===== config.mk =====
export PLATFORM = asap7
export DESIGN_NAME = hazard_unit
export DESIGN_NICKNAME = d
export VERILOG_FILES = /design/src/rtl/hazard_unit.sv
export SDC_FILE = /design/constraint.sdc
export NUM_CORES = 1
export LEC_CHECK = 0
export BUFFER_PORTS_ARGS = -buffer_cell BUFx2_ASAP7_75t_R
export CAP_MARGIN = 25
export CORE_ASPECT_RATIO = 2
export CORE_MARGIN = 1.5
export CORE_UTILIZATION = 42
export CORNER = BC
export CTS_CLUSTER_SIZE = 16
export DETAILED_ROUTE_END_ITERATION = 6
export PLACE_DENSITY = 0.93
export SLEW_MARGIN = 10
export SYNTH_ARGS = -nofsm -noshare
export SYNTH_HDL_FRONTEND = slang
export SYNTH_SLANG_ARGS = --single-unit
export TNS_END_PERCENT = 20

===== constraint.sdc =====
# times in ps, capacitances in fF
create_clock -name clk -period 250 [get_ports clk]
set_clock_uncertainty 20 [all_clocks]
set_input_delay 12.5 -clock clk [delete_from_list [all_inputs] [get_ports clk]]
set_output_delay 12.5 -clock clk [all_outputs]
set_load 5 [all_outputs]

===== src/rtl/hazard_unit.sv =====
// rtl/hazard_unit.sv - pipeline hazard unit: forwarding, stalls, flushes, memory wait/timeout
//
// Purpose:
//   Resolves data hazards for the 5-stage MIPS pipeline.
//   - RAW hazards are resolved by forwarding.
//   - Load-use and branch/jr compare hazards insert a stall plus an execute bubble.
//   - The whole pipeline freezes while data memory is not ready.
//   - A sticky mem_error is latched if memory stays not-ready for more than MEM_TIMEOUT wait cycles.
//
// Optional feature macro: HAZARD_PERF_CNT_EN
//   Defined: builds the saturating performance counters.
//   Undefined: the counter ports are tied to zero.
//
// Ports:
//   clk, reset (sync, active-low)
//   rs/rt_decode, rs/rt_execute               source registers
//   write_reg_*/reg_write_* (ex/mem/wb)       destination register and write enable per stage
//   mem_to_reg_execute/memory                 bit 0 marks a load
//   branch_decode, branch_not_equal_decode,
//   jump_pc_decode                            decode-stage compare or jr
//   mem_access_memory, mem_ready              data memory handshake
//   stall_*, flush_execute, flush_writeback   pipeline register controls
//   forward_a/b_decode                        decode compare bypass from memory stage
//   forward_a/b_execute                       ALU operand select (00 rf, 01 wb, 10 mem)
//   mem_error                                 sticky memory timeout flag
//   stall_cycles_count, flush_count,
//   mem_wait_count                            performance counters

module hazard_unit #(
   parameter int MEM_TIMEOUT = 255,
   parameter int CNT_W       = 32
) (
   input  logic             clk,
   input  logic             reset,
   input  logic [4:0]       rs_decode,
   input  logic [4:0]       rt_decode,
   input  logic [4:0]       rs_execute,
   input  logic [4:0]       rt_execute,
   input  logic [4:0]       write_reg_execute,
   input  logic [4:0]       write_reg_memory,
   input  logic [4:0]       write_reg_writeback,
   input  logic             reg_write_execute,
   input  logic             reg_write_memory,
   input  logic             reg_write_writeback,
   input  logic [1:0]       mem_to_reg_execute,
   input  logic [1:0]       mem_to_reg_memory,
   input  logic             branch_decode,
   input  logic             branch_not_equal_decode,
   input  logic             jump_pc_decode,
   input  logic             mem_access_memory,
   input  logic             mem_ready,
   output logic             stall_fetch,
   output logic             stall_decode,
   output logic             stall_execute,
   output logic             stall_memory,
   output logic             flush_execute,
   output logic             flush_writeback,
   output logic             forward_a_decode,
   output logic             forward_b_decode,
   output logic [1:0]       forward_a_execute,
   output logic [1:0]       forward_b_execute,
   output logic             mem_error,
   output logic [CNT_W-1:0] stall_cycles_count,
   output logic [CNT_W-1:0] flush_count,
   output logic [CNT_W-1:0] mem_wait_count
);

   localparam int WCNT_W = (MEM_TIMEOUT < 2) ? 1 : $clog2(MEM_TIMEOUT + 1);

   typedef enum logic [1:0] {
      ST_IDLE  = 2'd0,
      ST_WAIT  = 2'd1,
      ST_ERROR = 2'd2
   } mem_state_t;

   mem_state_t        state, state_next;
   logic [WCNT_W-1:0] wait_cnt, wait_cnt_next;
   logic              mem_error_q, mem_error_next;

   // Only bit 0 of the mem_to_reg fields identifies a load.
   logic unused_mem_to_reg_hi;
   assign unused_mem_to_reg_hi = mem_to_reg_execute[1] ^ mem_to_reg_memory[1];

   // A stage hits r when it writes a non-zero register equal to r; $0 never hits.
   function automatic logic hits(input logic rw, input logic [4:0] wr, input logic [4:0] r);
      return rw && (wr != 5'd0) && (wr == r);
   endfunction

   logic ex_hit_rs_d, ex_hit_rt_d, mem_hit_rs_d, mem_hit_rt_d;
   logic mem_hit_rs_e, mem_hit_rt_e, wb_hit_rs_e, wb_hit_rt_e;
   logic lw_stall, br_stall, jr_stall, mem_stall;

   assign ex_hit_rs_d  = hits(reg_write_execute,   write_reg_execute,   rs_decode);
   assign ex_hit_rt_d  = hits(reg_write_execute,   write_reg_execute,   rt_decode);
   assign mem_hit_rs_d = hits(reg_write_memory,    write_reg_memory,    rs_decode);
   assign mem_hit_rt_d = hits(reg_write_memory,    write_reg_memory,    rt_decode);
   assign mem_hit_rs_e = hits(reg_write_memory,    write_reg_memory,    rs_execute);
   assign mem_hit_rt_e = hits(reg_write_memory,    write_reg_memory,    rt_execute);
   assign wb_hit_rs_e  = hits(reg_write_writeback, write_reg_writeback, rs_execute);
   assign wb_hit_rt_e  = hits(reg_write_writeback, write_reg_writeback, rt_execute);

   assign lw_stall = mem_to_reg_execute[0] && (ex_hit_rs_d || ex_hit_rt_d);

   // The decode compare cannot use a value still in execute, nor a load result still in memory.
   assign br_stall = (branch_decode || branch_not_equal_decode) &&
                     ((ex_hit_rs_d || ex_hit_rt_d) ||
                      (mem_to_reg_memory[0] && (mem_hit_rs_d || mem_hit_rt_d)));

   assign jr_stall = jump_pc_decode &&
                     (ex_hit_rs_d || (mem_to_reg_memory[0] && mem_hit_rs_d));

   assign mem_stall = (state == ST_ERROR) || (mem_access_memory && !mem_ready);

   // Memory wait / timeout FSM
   always_ff @(posedge clk) begin
      if (!reset) begin
         state       <= ST_IDLE;
         wait_cnt    <= '0;
         mem_error_q <= 1'b0;
      end else begin
         state       <= state_next;
         wait_cnt    <= wait_cnt_next;
         mem_error_q <= mem_error_next;
      end
   end

   always_comb begin
      state_next     = state;
      wait_cnt_next  = wait_cnt;
      mem_error_next = mem_error_q;
      unique case (state)
         ST_IDLE: begin
            if (mem_access_memory && !mem_ready) begin
               state_next    = ST_WAIT;
               wait_cnt_next = WCNT_W'(1);
            end
         end
         ST_WAIT: begin
            if (mem_ready || !mem_access_memory) begin
               state_next    = ST_IDLE;
               wait_cnt_next = '0;
            end else if (wait_cnt == WCNT_W'(MEM_TIMEOUT)) begin
               state_next     = ST_ERROR;
               mem_error_next = 1'b1;
            end else begin
               wait_cnt_next = wait_cnt + WCNT_W'(1);
            end
         end
         ST_ERROR: begin
            state_next = ST_ERROR;
         end
         default: begin
            state_next    = ST_IDLE;
            wait_cnt_next = '0;
         end
      endcase
   end

   assign mem_error = mem_error_q;

   // Output resolution; everything is held at zero while reset is asserted.
   always_comb begin
      stall_fetch       = 1'b0;
      stall_decode      = 1'b0;
      stall_execute     = 1'b0;
      stall_memory      = 1'b0;
      flush_execute     = 1'b0;
      flush_writeback   = 1'b0;
      forward_a_decode  = 1'b0;
      forward_b_decode  = 1'b0;
      forward_a_execute = 2'b00;
      forward_b_execute = 2'b00;
      if (reset) begin
         forward_a_decode = mem_hit_rs_d;
         forward_b_decode = mem_hit_rt_d;

         if (mem_hit_rs_e)     forward_a_execute = 2'b10;
         else if (wb_hit_rs_e) forward_a_execute = 2'b01;

         if (mem_hit_rt_e)     forward_b_execute = 2'b10;
         else if (wb_hit_rt_e) forward_b_execute = 2'b01;

         // A frozen pipeline must not also bubble execute, or the held instruction is lost.
         if (mem_stall) begin
            stall_fetch     = 1'b1;
            stall_decode    = 1'b1;
            stall_execute   = 1'b1;
            stall_memory    = 1'b1;
            flush_writeback = 1'b1;
         end else if (lw_stall || br_stall || jr_stall) begin
            stall_fetch   = 1'b1;
            stall_decode  = 1'b1;
            flush_execute = 1'b1;
         end
      end
   end

`ifdef HAZARD_PERF_CNT_EN
   logic [CNT_W-1:0] stall_cnt_q, flush_cnt_q, wait_cnt_q;

   always_ff @(posedge clk) begin
      if (!reset) begin
         stall_cnt_q <= '0;
         flush_cnt_q <= '0;
         wait_cnt_q  <= '0;
      end else begin
         if (stall_fetch && (stall_cnt_q != '1))
            stall_cnt_q <= stall_cnt_q + CNT_W'(1);
         if (flush_execute && (flush_cnt_q != '1))
            flush_cnt_q <= flush_cnt_q + CNT_W'(1);
         if (mem_stall && (state != ST_ERROR) && (wait_cnt_q != '1))
            wait_cnt_q <= wait_cnt_q + CNT_W'(1);
      end
   end

   assign stall_cycles_count = stall_cnt_q;
   assign flush_count        = flush_cnt_q;
   assign mem_wait_count     = wait_cnt_q;
`else
   assign stall_cycles_count = '0;
   assign flush_count        = '0;
   assign mem_wait_count     = '0;
`endif

endmodule


## Yosys cells after proc, flatten, opt, wreduce, memory -nomap -nowiden

Index checks and enable logic that the tools add are counted.

| word-level totals | value |
|---|---|
| flip-flop bits (word level) | 11 |
| bits in latches | 0 |
| RAM bits | 0 |
| memory bits (read-only) | 0 |
| bits of input ports | 49 |
| output and inout port bits | 109 |
| logic and storage cells | 78 |
| memories | 0 |

| cells by class | value |
|---|---|
| add/subtract/negate cells | 1 |
| multiply operators | 0 |
| div/mod/pow operators | 0 |
| $lt $le $gt $ge | 0 |
| equal/unequal tests | 14 |
| shift-type cells | 0 |
| multiplexer cells | 23 |
| bitwise logic cells | 2 |
| reduce and logical (&&, ||, !) cells | 35 |

Operators with widths:

| cell | number |
|---|---|
| $eq A5 B5 Y1 | 8 |
| $mux W8 | 3 |
| $pmux W8 S3 | 1 |
| $logic_and A1 B1 Y1 | 17 |
| $reduce_bool A5 Y1 | 3 |
| $mux W2 | 7 |
| $mux W1 | 11 |
| $logic_or A1 B1 Y1 | 9 |
| $add A8 B1 Y8 const B | 1 |
| $eq A8 B8 Y1 const B | 1 |
| $ne A3 B3 Y1 const B | 2 |
| $pmux W2 S3 | 1 |
| $reduce_and A3 Y1 | 2 |
| $eq A2 B1 Y1 const B | 1 |
| $eq A2 B2 Y1 const B | 1 |
| $logic_not A1 Y1 | 2 |
| $logic_not A2 Y1 | 1 |
| $ne A2 B2 Y1 const B | 1 |
| $not A1 Y1 | 2 |
| $reduce_and A2 Y1 | 1 |

## Logic depth before layout (Yosys ltp)

Gate-level depths: netlist (run 1).

| depth | value |
|---|---|
| depth in word-level cells | 12 |
| depth in mapped cells | 6 |
| mapped depth without buffers | 5 |

## Least setup slack after synthesis (run 1)

Ideal clock, no wire load.

| path | value |
|---|---|
| path kind | reg2reg |
| start | reg wait_cnt[2] |
| end | reg wait_cnt[1] |
| arrival | 167.6 ps |
| data required time | 214.9 ps |
| path slack | 47.3 ps |
| stages on the path, launching flop included | 7 |
| clock period less this slack | 202.7 ps |
| path through | DFFHQNx1 -> OR4x1 -> OR4x1 -> OA21x2 -> BUFx3 -> AOI21x1 -> OA21x2 |

| on the way | value |
|---|---|
| longest elaborated chain between the ends | 3 |

RTL lines:

| item | line | source |
|---|---|---|
| start, declared | 77 | `logic [WCNT_W-1:0] wait_cnt, wait_cnt_next;` |
| start signal, assigned | 122 | `wait_cnt <= wait_cnt_next;` |
| $eq A8 B8 Y1 | 142 | `end else if (wait_cnt == WCNT_W'(MEM_TIMEOUT)) begin` |
| $ne A3 B3 Y1 (no source line) | n/a |  |
| $reduce_and A3 Y1 (no source line) | n/a |  |

Every way passes these cells.
A chain may end at the register's enable or synchronous reset.

## Final worst setup path (run 1)

| path | value |
|---|---|
| start | in write_reg_memory[0] |
| end | out stall_decode |

| on the way | value |
|---|---|
| longest elaborated chain between the ends | 12 |

RTL lines:

| item | line | source |
|---|---|---|
| start, declared | 40 | `input logic [4:0] write_reg_memory,` |
| $reduce_bool A5 Y1 | 86 | `return rw && (wr != 5'd0) && (wr == r);` |
| $logic_and A1 B1 Y1 (2 in series) | 86 |  |
| $logic_or A1 B1 Y1 | 107 | `(mem_to_reg_memory[0] && (mem_hit_rs_d \|\| mem_hit_rt_d)));` |
| $logic_and A1 B1 Y1 | 107 |  |
| $logic_or A1 B1 Y1 | 106 | `((ex_hit_rs_d \|\| ex_hit_rt_d) \|\|` |
| $logic_and A1 B1 Y1 | 105 | `assign br_stall = (branch_decode \|\| branch_not_equal_decode) &&` |
| $logic_or A1 B1 Y1 | 190 | `end else if (lw_stall \|\| br_stall \|\| jr_stall) begin` |
| $logic_or A1 B1 Y1 (*) | 190 |  |
| $mux W1 (*) | 190 |  |
| $mux W1 (*) | 184 | `if (mem_stall) begin` |
| $mux W1 (*) | 173 | `if (reset) begin` |
| end, declared | 53 | `output logic stall_decode,` |

Every way passes the cells marked *; elsewhere a longest branch is shown, timed or not.

==> flow_summary.json, run 1 <==
{
  "status": "complete, no violations",
  "start_util_pct": 43.33,
  "tns_ps": 0,
  "maxCapViolCount": 0,
  "min_period_ps": 212.7,
  "timing.rr.end": "wait_cnt[0]",
  "critPathMaxStageDelay_ps": 33,
  "p_leak_nw": 17.07,
  "overflow": 0,
  "hold_class": "input pin to flop",
  "cp_cell_sequence": "BUFx2 -> OR4x1 -> OA21x2 -> AO33x2 -> OR3x1 -> OA21x2 -> BUFx2",
  "r2r_cells": 5,
  "drt_iter0_drc": 24,
  "hold_depth": 3,
  "period_share_pct": 85.06,
  "slew_violations": 0,
  "setup_viol": 0,
  "die_h_um": 14.08,
  "grt_pass1_wl_um": 996,
  "critPathKind": "input pin to output pin",
  "hpwlAfterDp_um": 623.2,
  "setup.worst_path.start": "write_reg_memory[0]",
  "switching_share_pct": 43.03,
  "ys_ff_latch": 11,
  "grt_max_degree": 20,
  "syn-cell-area_um2": 25.78,
  "rsz0062_at_grt": "false",
  "yosys.area.top_type_share_pct": 28.56,
  "ys_seq_area_share_pct": 12.44,
  "p_sw_uw": 118.9,
  "drive_gt1_share_pct": 42.90,
  "drc": 0,
  "nets": 353,
  "synth_cell_types": 22,
  "syn-instance-count": 246,
  "via_count": 1951,
  "cts_made_buffers": 3,
  "power_density_nw_per_um2": 9349,
  "start_kind": "input pin",
  "detail-route-antenna-nets": 0,
  "required_ps": 218,
  "cts_resized": 0,
  "die_x_um": 8.539,
  "area_growth_pct": 14.71,
  "grt_pass1_vias": 2059,
  "r2r_slack_ps": 50,
  "max_freq_mhz": 4702,
  "cts_tree": "done",
  "comb_power_share_pct": 54.7,
  "cp.depth": 7,
  "critPathTopFamily": "compound AO/OA/AOI/OAI gates",
  "clock_latency_ps": 36,
  "ios": 158,
  "finalHoldViolations": 0,
  "critPathBufInv": 2,
  "crit_fanout": 8,
  "crit_path_end_kind": "output pin",
  "firstDrtPassIters": 4,
  "io_buffers": 59,
  "p_seq_share_pct": 24.8,
  "clkPwrFrac_pct": 20.5,
  "yosys.area.top_type": "BUFx2",
  "diodes": 0,
  "utilization_pct": 49.71,
  "worst-slew-pin-transition_ps": 55.05,
  "netlist_top_cells_area": "BUFx2 29%, XNOR2x2 25%, DFFHQNx1 12%",
  "wl_um": 671,
  "grt_usage_pct": 6.561,
  "via_per_inst": 5.094,
  "cts_htree_levels": 1,
  "crit_path_top_delay_cell": "AO33x2",
  "p_int_uw": 157.5,
  "ys_warn_count": 1,
  "peakVddDrop_uv": 5184,
  "worstPathArrival_ps": 180,
  "synthTopCellsByCount": "101 x BUFx2, 40 x XNOR2x2, 16 x OA21x2",
  "maxSlewHeadroom_pct": 82.80,
  "r2r_start": "state[0]",
  "fp.dieArea_um2": 120.2,
  "placementRows": 40,
  "ctsRootBufferMaster": "BUFx4",
  "clock_sinks": 11,
  "fillers": 311,
  "avgSynthCellArea_um2": 0.1048,
  "routabilityCongestion": 0.5793,
  "post-synth-top-count-cell": "BUFx2",
  "clk_pin_slew_worst_paths_ps": 11,
  "async_flop_share_pct": 0,
  "clock_path_buffers": 2,
  "coreArea_um2": 59.49,
  "crit_end": "stall_decode",
  "avgRoutedWirePerCell_um": 1.752,
  "synth-main-ff-cell": "DFFHQNx1"
}
-- metal layers --
metal	global-route usage, %	vias up	routed length [µm]
M1	-	743	-
M2	10.41	943	180
M3	13.40	202	308
M4	5.987	63	128
M5	2.416	0	53
M6	0	0	0
M7	0	-	0
-- sequential cells by signal (all words and copies together), names as in the netlist --
name,cells
wait_cnt,8
state,2
mem_error,1
-- kinds of logic (layout without fill, tap and decap cells) --
logic type	count (synthesis)	after routing	synth area share, %
other	1	96	0.1697
and+or+nand+nor	48	48	17.87
xor gates and xnor gates	40	40	24.89
DFF	11	11	12.44
AOI/OAI and AO/OA	32	32	13.69
buffers and inverters	114	76	30.94
-- worst min path at each step --
stage	start	endpoint	slack, ps
after CTS	reset	wait_cnt[1]	1
after floorplan	reset	wait_cnt[3]	13
final	reset	mem_error	0.8
after global placement	mem_error	mem_error	26
after detailed placement	mem_error	mem_error	27
after global routing	reset	wait_cnt[1]	2
-- metrics by stage --
step / cells / worst slack (ps) / hold WS [ps] / power [mW] / cell area (µm²)
finish: 383 / 37.34 / 0.8424 / 0.2764 / 29.57
global route: 383 / 31.53 / 1.881 / 0.2847 / 29.57
CTS: 383 / 37.08 / 1.133 / 0.2739 / 29.57
detailed placement: 378 / 37.46 / 26.82 / 0.2187 / 29.12
global placement: 378 / 39.45 / 26.45 / 0.2177 / 29.12
floorplan: 341 / 47.34 / 12.71 / 0.2225 / 29.93
-- cells in the final DEF, fill, tap and decap left out, types with 2 or more instances in the layout --
| cell type | instances |
|---|---|
| AND3x1 | 13 |
| BUFx4 | 3 |
| AND4x1 | 8 |
| TIELOx1 | 96 |
| XNOR2x2 | 40 |
| OR3x1 | 2 |
| AND2x2 | 4 |
| AND5x1 | 6 |
| AOI21x1 | 7 |
| NOR2x1 | 2 |
| INVx1 | 12 |
| OA21x2 | 16 |
| DFFHQNx1 | 11 |
| AO21x1 | 4 |
| OA211x2 | 3 |
| OR4x1 | 6 |
| NAND2x1 | 5 |
| BUFx2 | 61 |
-- power groups by stage --
stage                     Sequential [mW]  Combinational, mW  Clock, mW
after CTS                          0.0685              0.149     0.0568
final                              0.0685              0.151     0.0568
after global routing               0.0685              0.157     0.0595
after floorplan                    0.0703              0.152          0
after global placement             0.0705              0.147          0
after detailed placement           0.0705              0.148          0
-- cell type report --
class	instances	area [µm²]	share of cell area, %
Clock buffer	4	0.3791	1.282
Inverter	12	0.5249	1.775
Multi-Input combinational cell	120	14.55	49.21
Sequential cell	11	3.208	10.85
Tap cell	80	2.333	7.890
Tie cell	96	4.199	14.20
Timing Repair Buffer	60	4.374	14.79
-- worst min-delay path, cell delays in order --
cell	delay (ps)
BUFx2	10
BUFx2	24
OA21x2	19
-- timing repair --
item	4_1_cts	5_1_grt
setup buffers	0	0
hold buffers	1	0
endpoints found under the hold margin	10	0
Note: power is estimated with default switching activity, not from simulation.
==> run 2: changes to the inputs <==
--- a/config.mk
+++ b/config.mk
@@ -5,15 +5,16 @@
 export SDC_FILE = /design/constraint.sdc
 export NUM_CORES = 1
 export LEC_CHECK = 0
+export ABC_AREA = 1
 export BUFFER_PORTS_ARGS = -buffer_cell BUFx2_ASAP7_75t_R
 export CAP_MARGIN = 25
 export CORE_ASPECT_RATIO = 2
 export CORE_MARGIN = 1.5
-export CORE_UTILIZATION = 42
+export CORE_UTILIZATION = 44
 export CORNER = BC
 export CTS_CLUSTER_SIZE = 16
 export DETAILED_ROUTE_END_ITERATION = 6
-export PLACE_DENSITY = 0.93
+export PLACE_DENSITY = 0.94
 export SLEW_MARGIN = 10
 export SYNTH_ARGS = -nofsm -noshare
 export SYNTH_HDL_FRONTEND = slang
==> flow_summary.json, run 2 <==
{
  "status": "complete, no violations",
  "hold_depth": 3,
  "max_freq_mhz": 4464,
  "crit_path_top_delay_cell": "DFFHQNx1",
  "largest_register": "wait_cnt",
  "r2r_slack_ps": 26,
  "yosys.area.top_type": "BUFx2",
  "avgSynthCellArea_um2": 0.1054,
  "placementRows": 41,
  "cts_htree_levels": 1,
  "nets": 382,
  "cp_cell_sequence": "OR4x2 -> NOR2x2 -> NAND2x2 -> NOR2x2 -> NAND2x2 -> OAI21x1 -> NAND2x1 -> AOI21x1",
  "ios": 158,
  "required_ps": 254,
  "largest_register_ffs": 8,
  "critPathMaxStageDelay_ps": 47,
  "p_leak_nw": 19.04,
  "finalHoldViolations": 0,
  "hpwlAfterDp_um": 643.6,
  "tns_ps": 0,
  "cp.depth": 8,
  "synthTopCellsByCount": "101 x BUFx2, 33 x XNOR2x2, 21 x NAND2x1",
  "firstDrtPassIters": 2,
  "overflow": 0,
  "routabilityCongestion": 0.5857,
  "final_cell_mix": "96 x TIELOx1, 62 x BUFx2, 33 x XNOR2x2",
  "clock_sinks": 11,
  "detail-route-antenna-nets": 0,
  "grt_usage_pct": 6.403,
  "grt_pass1_wl_mm": 1.047,
  "ys_warn_count": 1,
  "cts_tree": "done",
  "syn-instance-count": 274,
  "peakVddDrop_uv": 3364,
  "post-synth-top-count-cell": "BUFx2",
  "fp.dieArea_um2": 126.1,
  "crit_path_end_kind": "flop",
  "grt_max_degree": 10,
  "power_density_nw_per_um2": 8867,
  "ctsRootBufferMaster": "BUFx4",
  "drive_gt1_share_pct": 38.55,
  "period_share_pct": 89.60,
  "place_area_um2": 32.25,
  "cts_resized": 0,
  "clock_path_buffers": 2,
  "fin_area_um2": 32.78,
  "drt_iter0_drc": 24,
  "maxSlewHeadroom_pct": 75.16,
  "avgRoutedWirePerCell_um": 1.652,
  "worstPathArrival_ps": 228,
  "ys_ff_latch": 11,
  "async_flop_share_pct": 0,
  "synth_cell_types": 30,
  "via_per_inst": 4.792,
  "ctsHoldBuffers": 2,
  "start_kind": "flop",
  "synth-main-ff-cell": "DFFHQNx1",
  "syn-cell-area_um2": 28.87,
  "drc": 0,
  "ys_seq_area_share_pct": 11.11,
  "cts_made_buffers": 3,
  "area_growth_pct": 13.54,
  "p_total_uw": 290.6,
  "critPathKind": "flop to flop",
  "die_h_um": 14.45,
  "setup_viol": 0,
  "wl_um": 684,
  "hold_class": "input pin to flop",
  "post-place-cells": 408,
  "stdcell_count": 414,
  "final_common_cell": "TIELOx1",
  "start_util_pct": 45.99,
  "maxCapViolCount": 0,
  "worst-slew-pin-transition_ps": 79.48,
  "critPathTopFamily": "simple AND/OR/NAND/NOR gates",
  "io_buffers": 59,
  "critPathBufInv": 0,
  "cts_setup_buffers": 0,
  "clock_latency_ps": 36,
  "r2r_cells": 8,
  "min_period_ps": 224.0,
  "clk_pin_slew_worst_paths_ps": 12,
  "diodes": 0,
  "via_count": 1984,
  "utilization_pct": 52.22,
  "netlist_top_cells_area": "BUFx2 26%, XNOR2x2 18%, DFFHQNx1 11%",
  "coreArea_um2": 62.77,
  "rsz0062_at_grt": "false",
  "crit_fanout": 7,
  "die_x_um": 8.727,
  "slew_violations": 0,
  "yosys.area.top_type_share_pct": 25.51,
  "grt_pass1_vias": 2116
}
==> run 2: changes by cell type in the layout (fill, tap and decap cells not counted), sizes merged, moves of 7 or more <==
cell,previous run,this run
OAI21,0,7
NOR2,2,14
XOR2,0,9
OA21,16,3
XNOR2,40,33
INV,12,22
AND3,13,4
NAND2,5,23
AND4,8,1
NAND3,0,7
==> run 2: cells by family (layout without fill, tap and decap cells) <==
kind of cell	after synthesis	count (layout)	share of synthesized area (%)
DFF	11	11	11.11
AOI/OAI and AO/OA	27	27	10.20
buffers and inverters	124	87	29.85
and+or+nand+nor	69	69	25.35
xor gates and xnor gates	42	42	23.33
other	1	96	0.1515
==> run 2: layout make-up <==
class	count	area (µm²)
Fill cell	328	29.99
Multi-Input combinational cell	138	17.00
Timing Repair Buffer	61	4.447
Tie cell	96	4.199
Sequential cell	11	3.208
Tap cell	82	2.391
Inverter	22	1.152
Clock buffer	4	0.3791
==> run 2: worst paths after layout <==
| check | from | end |
|---|---|---|
| max | wait_cnt[0] | wait_cnt[5] |
| min | mem_access_memory | state[0] |
| max reg2reg | wait_cnt[0] | wait_cnt[5] |
| min reg2reg | mem_error | mem_error |
==> run 2: power breakdown <==
part / internal, mW / switching, mW
Sequential: 0.0673 / 0.000926
Clock: 0.0337 / 0.0229
Combinational: 0.0590 / 0.107
Total: 0.160 / 0.131
==> run 2: layer usage <==
metal  vias to the layer above  global-route usage, %  wire length [µm]
M2                         960                  10.17               206
M6                           0                      0                 0
M1                         775                      -                 -
M3                         187                  13.02               311
M4                          62                  4.352                97
M7                           -                      0                 0
M5                           0                  3.897                69
==> run 2: stage by stage <==
stage	hold WS [ps]	setup slack, ps
floorplan	14.99	44.94
global placement	17.68	35.81
detailed placement	17.85	32.52
CTS	0.8164	28.56
global route	0.7549	20.30
finish	1.051	25.99
==> run 2: tightest hold or removal path: stages <==
cell and delay (ps):
BUFx2 11, AND3x1 16, OA211x2 27
==> run 3: changes to the inputs <==
--- a/config.mk
+++ b/config.mk
@@ -10,11 +10,11 @@
 export CAP_MARGIN = 25
 export CORE_ASPECT_RATIO = 2
 export CORE_MARGIN = 1.5
-export CORE_UTILIZATION = 44
+export CORE_UTILIZATION = 48
 export CORNER = BC
 export CTS_CLUSTER_SIZE = 16
 export DETAILED_ROUTE_END_ITERATION = 6
-export PLACE_DENSITY = 0.94
+export PLACE_DENSITY = 0.95
 export SLEW_MARGIN = 10
 export SYNTH_ARGS = -nofsm -noshare
 export SYNTH_HDL_FRONTEND = slang
==> constraint.sdc (replaced) <==
# times in ps, capacitances in fF
create_clock -name clk -period 276 [get_ports clk]
set_clock_uncertainty 20 [all_clocks]
set_input_delay 13.8 -clock clk [delete_from_list [all_inputs] [get_ports clk]]
set_output_delay 13.8 -clock clk [all_outputs]
set_load 5 [all_outputs]
==> flow_summary.json, run 3 (synthesis gave the netlist of run 2 again) <==
{
  "status": "complete, no violations",
  "placementRows": 40,
  "start_util_pct": 49.01,
  "fp.dieArea_um2": 118.5,
  "cts_tree": "done",
  "crit_fanout": 7,
  "drive_gt1_share_pct": 38.55,
  "coreArea_um2": 58.90,
  "nets": 382,
  "largest_register_ffs": 8,
  "drc": 0,
  "wl_um": 656,
  "diodes": 0,
  "worst-slew-pin-transition_ps": 77.38,
  "m3_length_um": 314,
  "r2r_cells": 8,
  "crit_path_end_kind": "flop",
  "finalHoldViolations": 0,
  "via_per_inst": 4.641,
  "place_area_um2": 32.19,
  "holdPathEnd": "state[0]",
  "grt_usage_pct": 6.681,
  "setup_viol": 0,
  "cts_resized": 0,
  "rsz0062_at_grt": "false",
  "cts_htree_levels": 1,
  "grt_pass1_vias": 2103,
  "fillers": 309,
  "ios": 158,
  "r2r_slack_ps": 55,
  "slew_violations": 0,
  "detail-route-antenna-nets": 0,
  "final_cell_mix": "96 x TIELOx1, 62 x BUFx2, 33 x XNOR2x2",
  "fin_area_um2": 32.72,
  "final_common_cell": "TIELOx1",
  "p_leak_nw": 19.04,
  "routabilityCongestion": 0.5719,
  "clock_path_buffers": 2,
  "period_share_pct": 80.09,
  "drt_iter0_drc": 21,
  "multi_input_area_um2": 17.00,
  "start_kind": "flop",
  "maxCapViolCount": 0,
  "tns_ps": 0,
  "clk_pin_slew_worst_paths_ps": 12,
  "r2r_start": "wait_cnt[0]",
  "avgRoutedWirePerCell_um": 1.592,
  "hpwlAfterDp_um": 627.3,
  "min_period_ps": 221.1,
  "hold_class": "input pin to flop",
  "clock_sinks": 11,
  "area_growth_pct": 13.33,
  "routed.top_layer": "M5",
  "die_h_um": 13.97,
  "overflow": 0,
  "ff_latch_area_um2": 3.208,
  "power_density_nw_per_um2": 8038,
  "firstDrtPassIters": 2,
  "clock_latency_ps": 36,
  "via_count": 1912,
  "ctsRootBufferMaster": "BUFx4",
  "die_x_um": 8.483,
  "worstHoldStart": "mem_access_memory",
  "m4_length_um": 110,
  "hold_depth": 3,
  "max_freq_mhz": 4524,
  "grt_max_degree": 10,
  "cts_made_buffers": 3,
  "required_ps": 279,
  "grt_pass1_wl_um": 994,
  "peakVddDrop_uv": 4928,
  "worstPathArrival_ps": 224,
  "critPathKind": "flop to flop",
  "wl_m2_um": 166,
  "io_buffers": 59,
  "maxSlewHeadroom_pct": 75.82,
  "largest_register": "wait_cnt",
  "timing.rr.end": "wait_cnt[2]"
}
[run 3: final cells by class]
type | instances | area share [%]
Inverter | 22 | 3.521
Tie cell | 96 | 12.83
Timing Repair Buffer | 61 | 13.59
Clock buffer | 4 | 1.159
Tap cell | 80 | 7.130
Multi-Input combinational cell | 138 | 51.96
Sequential cell | 11 | 9.804
[run 3: stage by stage]
stage / utilization, % / power (mW) / hold WS (ps) / setup slack [ps] / instances
final: 55.54 / 0.2630 / 1.718 / 54.95 / 412
after global routing: 55.54 / 0.2708 / 2.530 / 48.26 / 412
after floorplan: - / 0.2144 / 16.29 / 70.94 / 369
after global placement: 54.65 / 0.2097 / 19.90 / 62.78 / 406
after CTS: 55.54 / 0.2612 / 1.755 / 55.21 / 412
after detailed placement: 54.65 / 0.2110 / 19.52 / 59.38 / 406
[run 3: metal layers]
metal	track usage, %	vias up
M7	0	-
M6	0	0
M5	4.092	0
M4	4.004	63
M3	13.71	189
M2	10.85	885
M1	-	775
[run 3: worst max path at each step]
stage                     start      endpoint  slack, ps  cells past startpoint
finish              wait_cnt[0]   wait_cnt[2]         55                      8
floorplan           wait_cnt[0]   wait_cnt[0]         71                      8
global placement    wait_cnt[0]   wait_cnt[3]         63                      8
CTS                    state[0]  stall_decode         55                      7
detailed placement  wait_cnt[0]   wait_cnt[2]         59                      8
global route        wait_cnt[0]   wait_cnt[2]         48                      8
[run 3: power by group]
| part | switching, mW | total [mW] | internal (mW) |
|---|---|---|---|
| logic | 0.0963 | 0.150 | 0.0534 |
| registers | 0.000825 | 0.0618 | 0.0610 |
| clock network | 0.0209 | 0.0515 | 0.0305 |
[run 3: worst max-delay path: stages, from the launching register on]
cell and delay, ps:
DFFHQNx1 47, OR4x2 42, NOR2x2 13, NAND2x2 10, NOR2x2 13, NAND2x2 9, OAI21x1 29, NAND2x1 13
AOI21x1 10
[run 3: timing repair]
action                                 4_1_cts  5_1_grt
hold buffers                                 2        0
setup buffers                                0        0
endpoints found under the hold margin        4        0
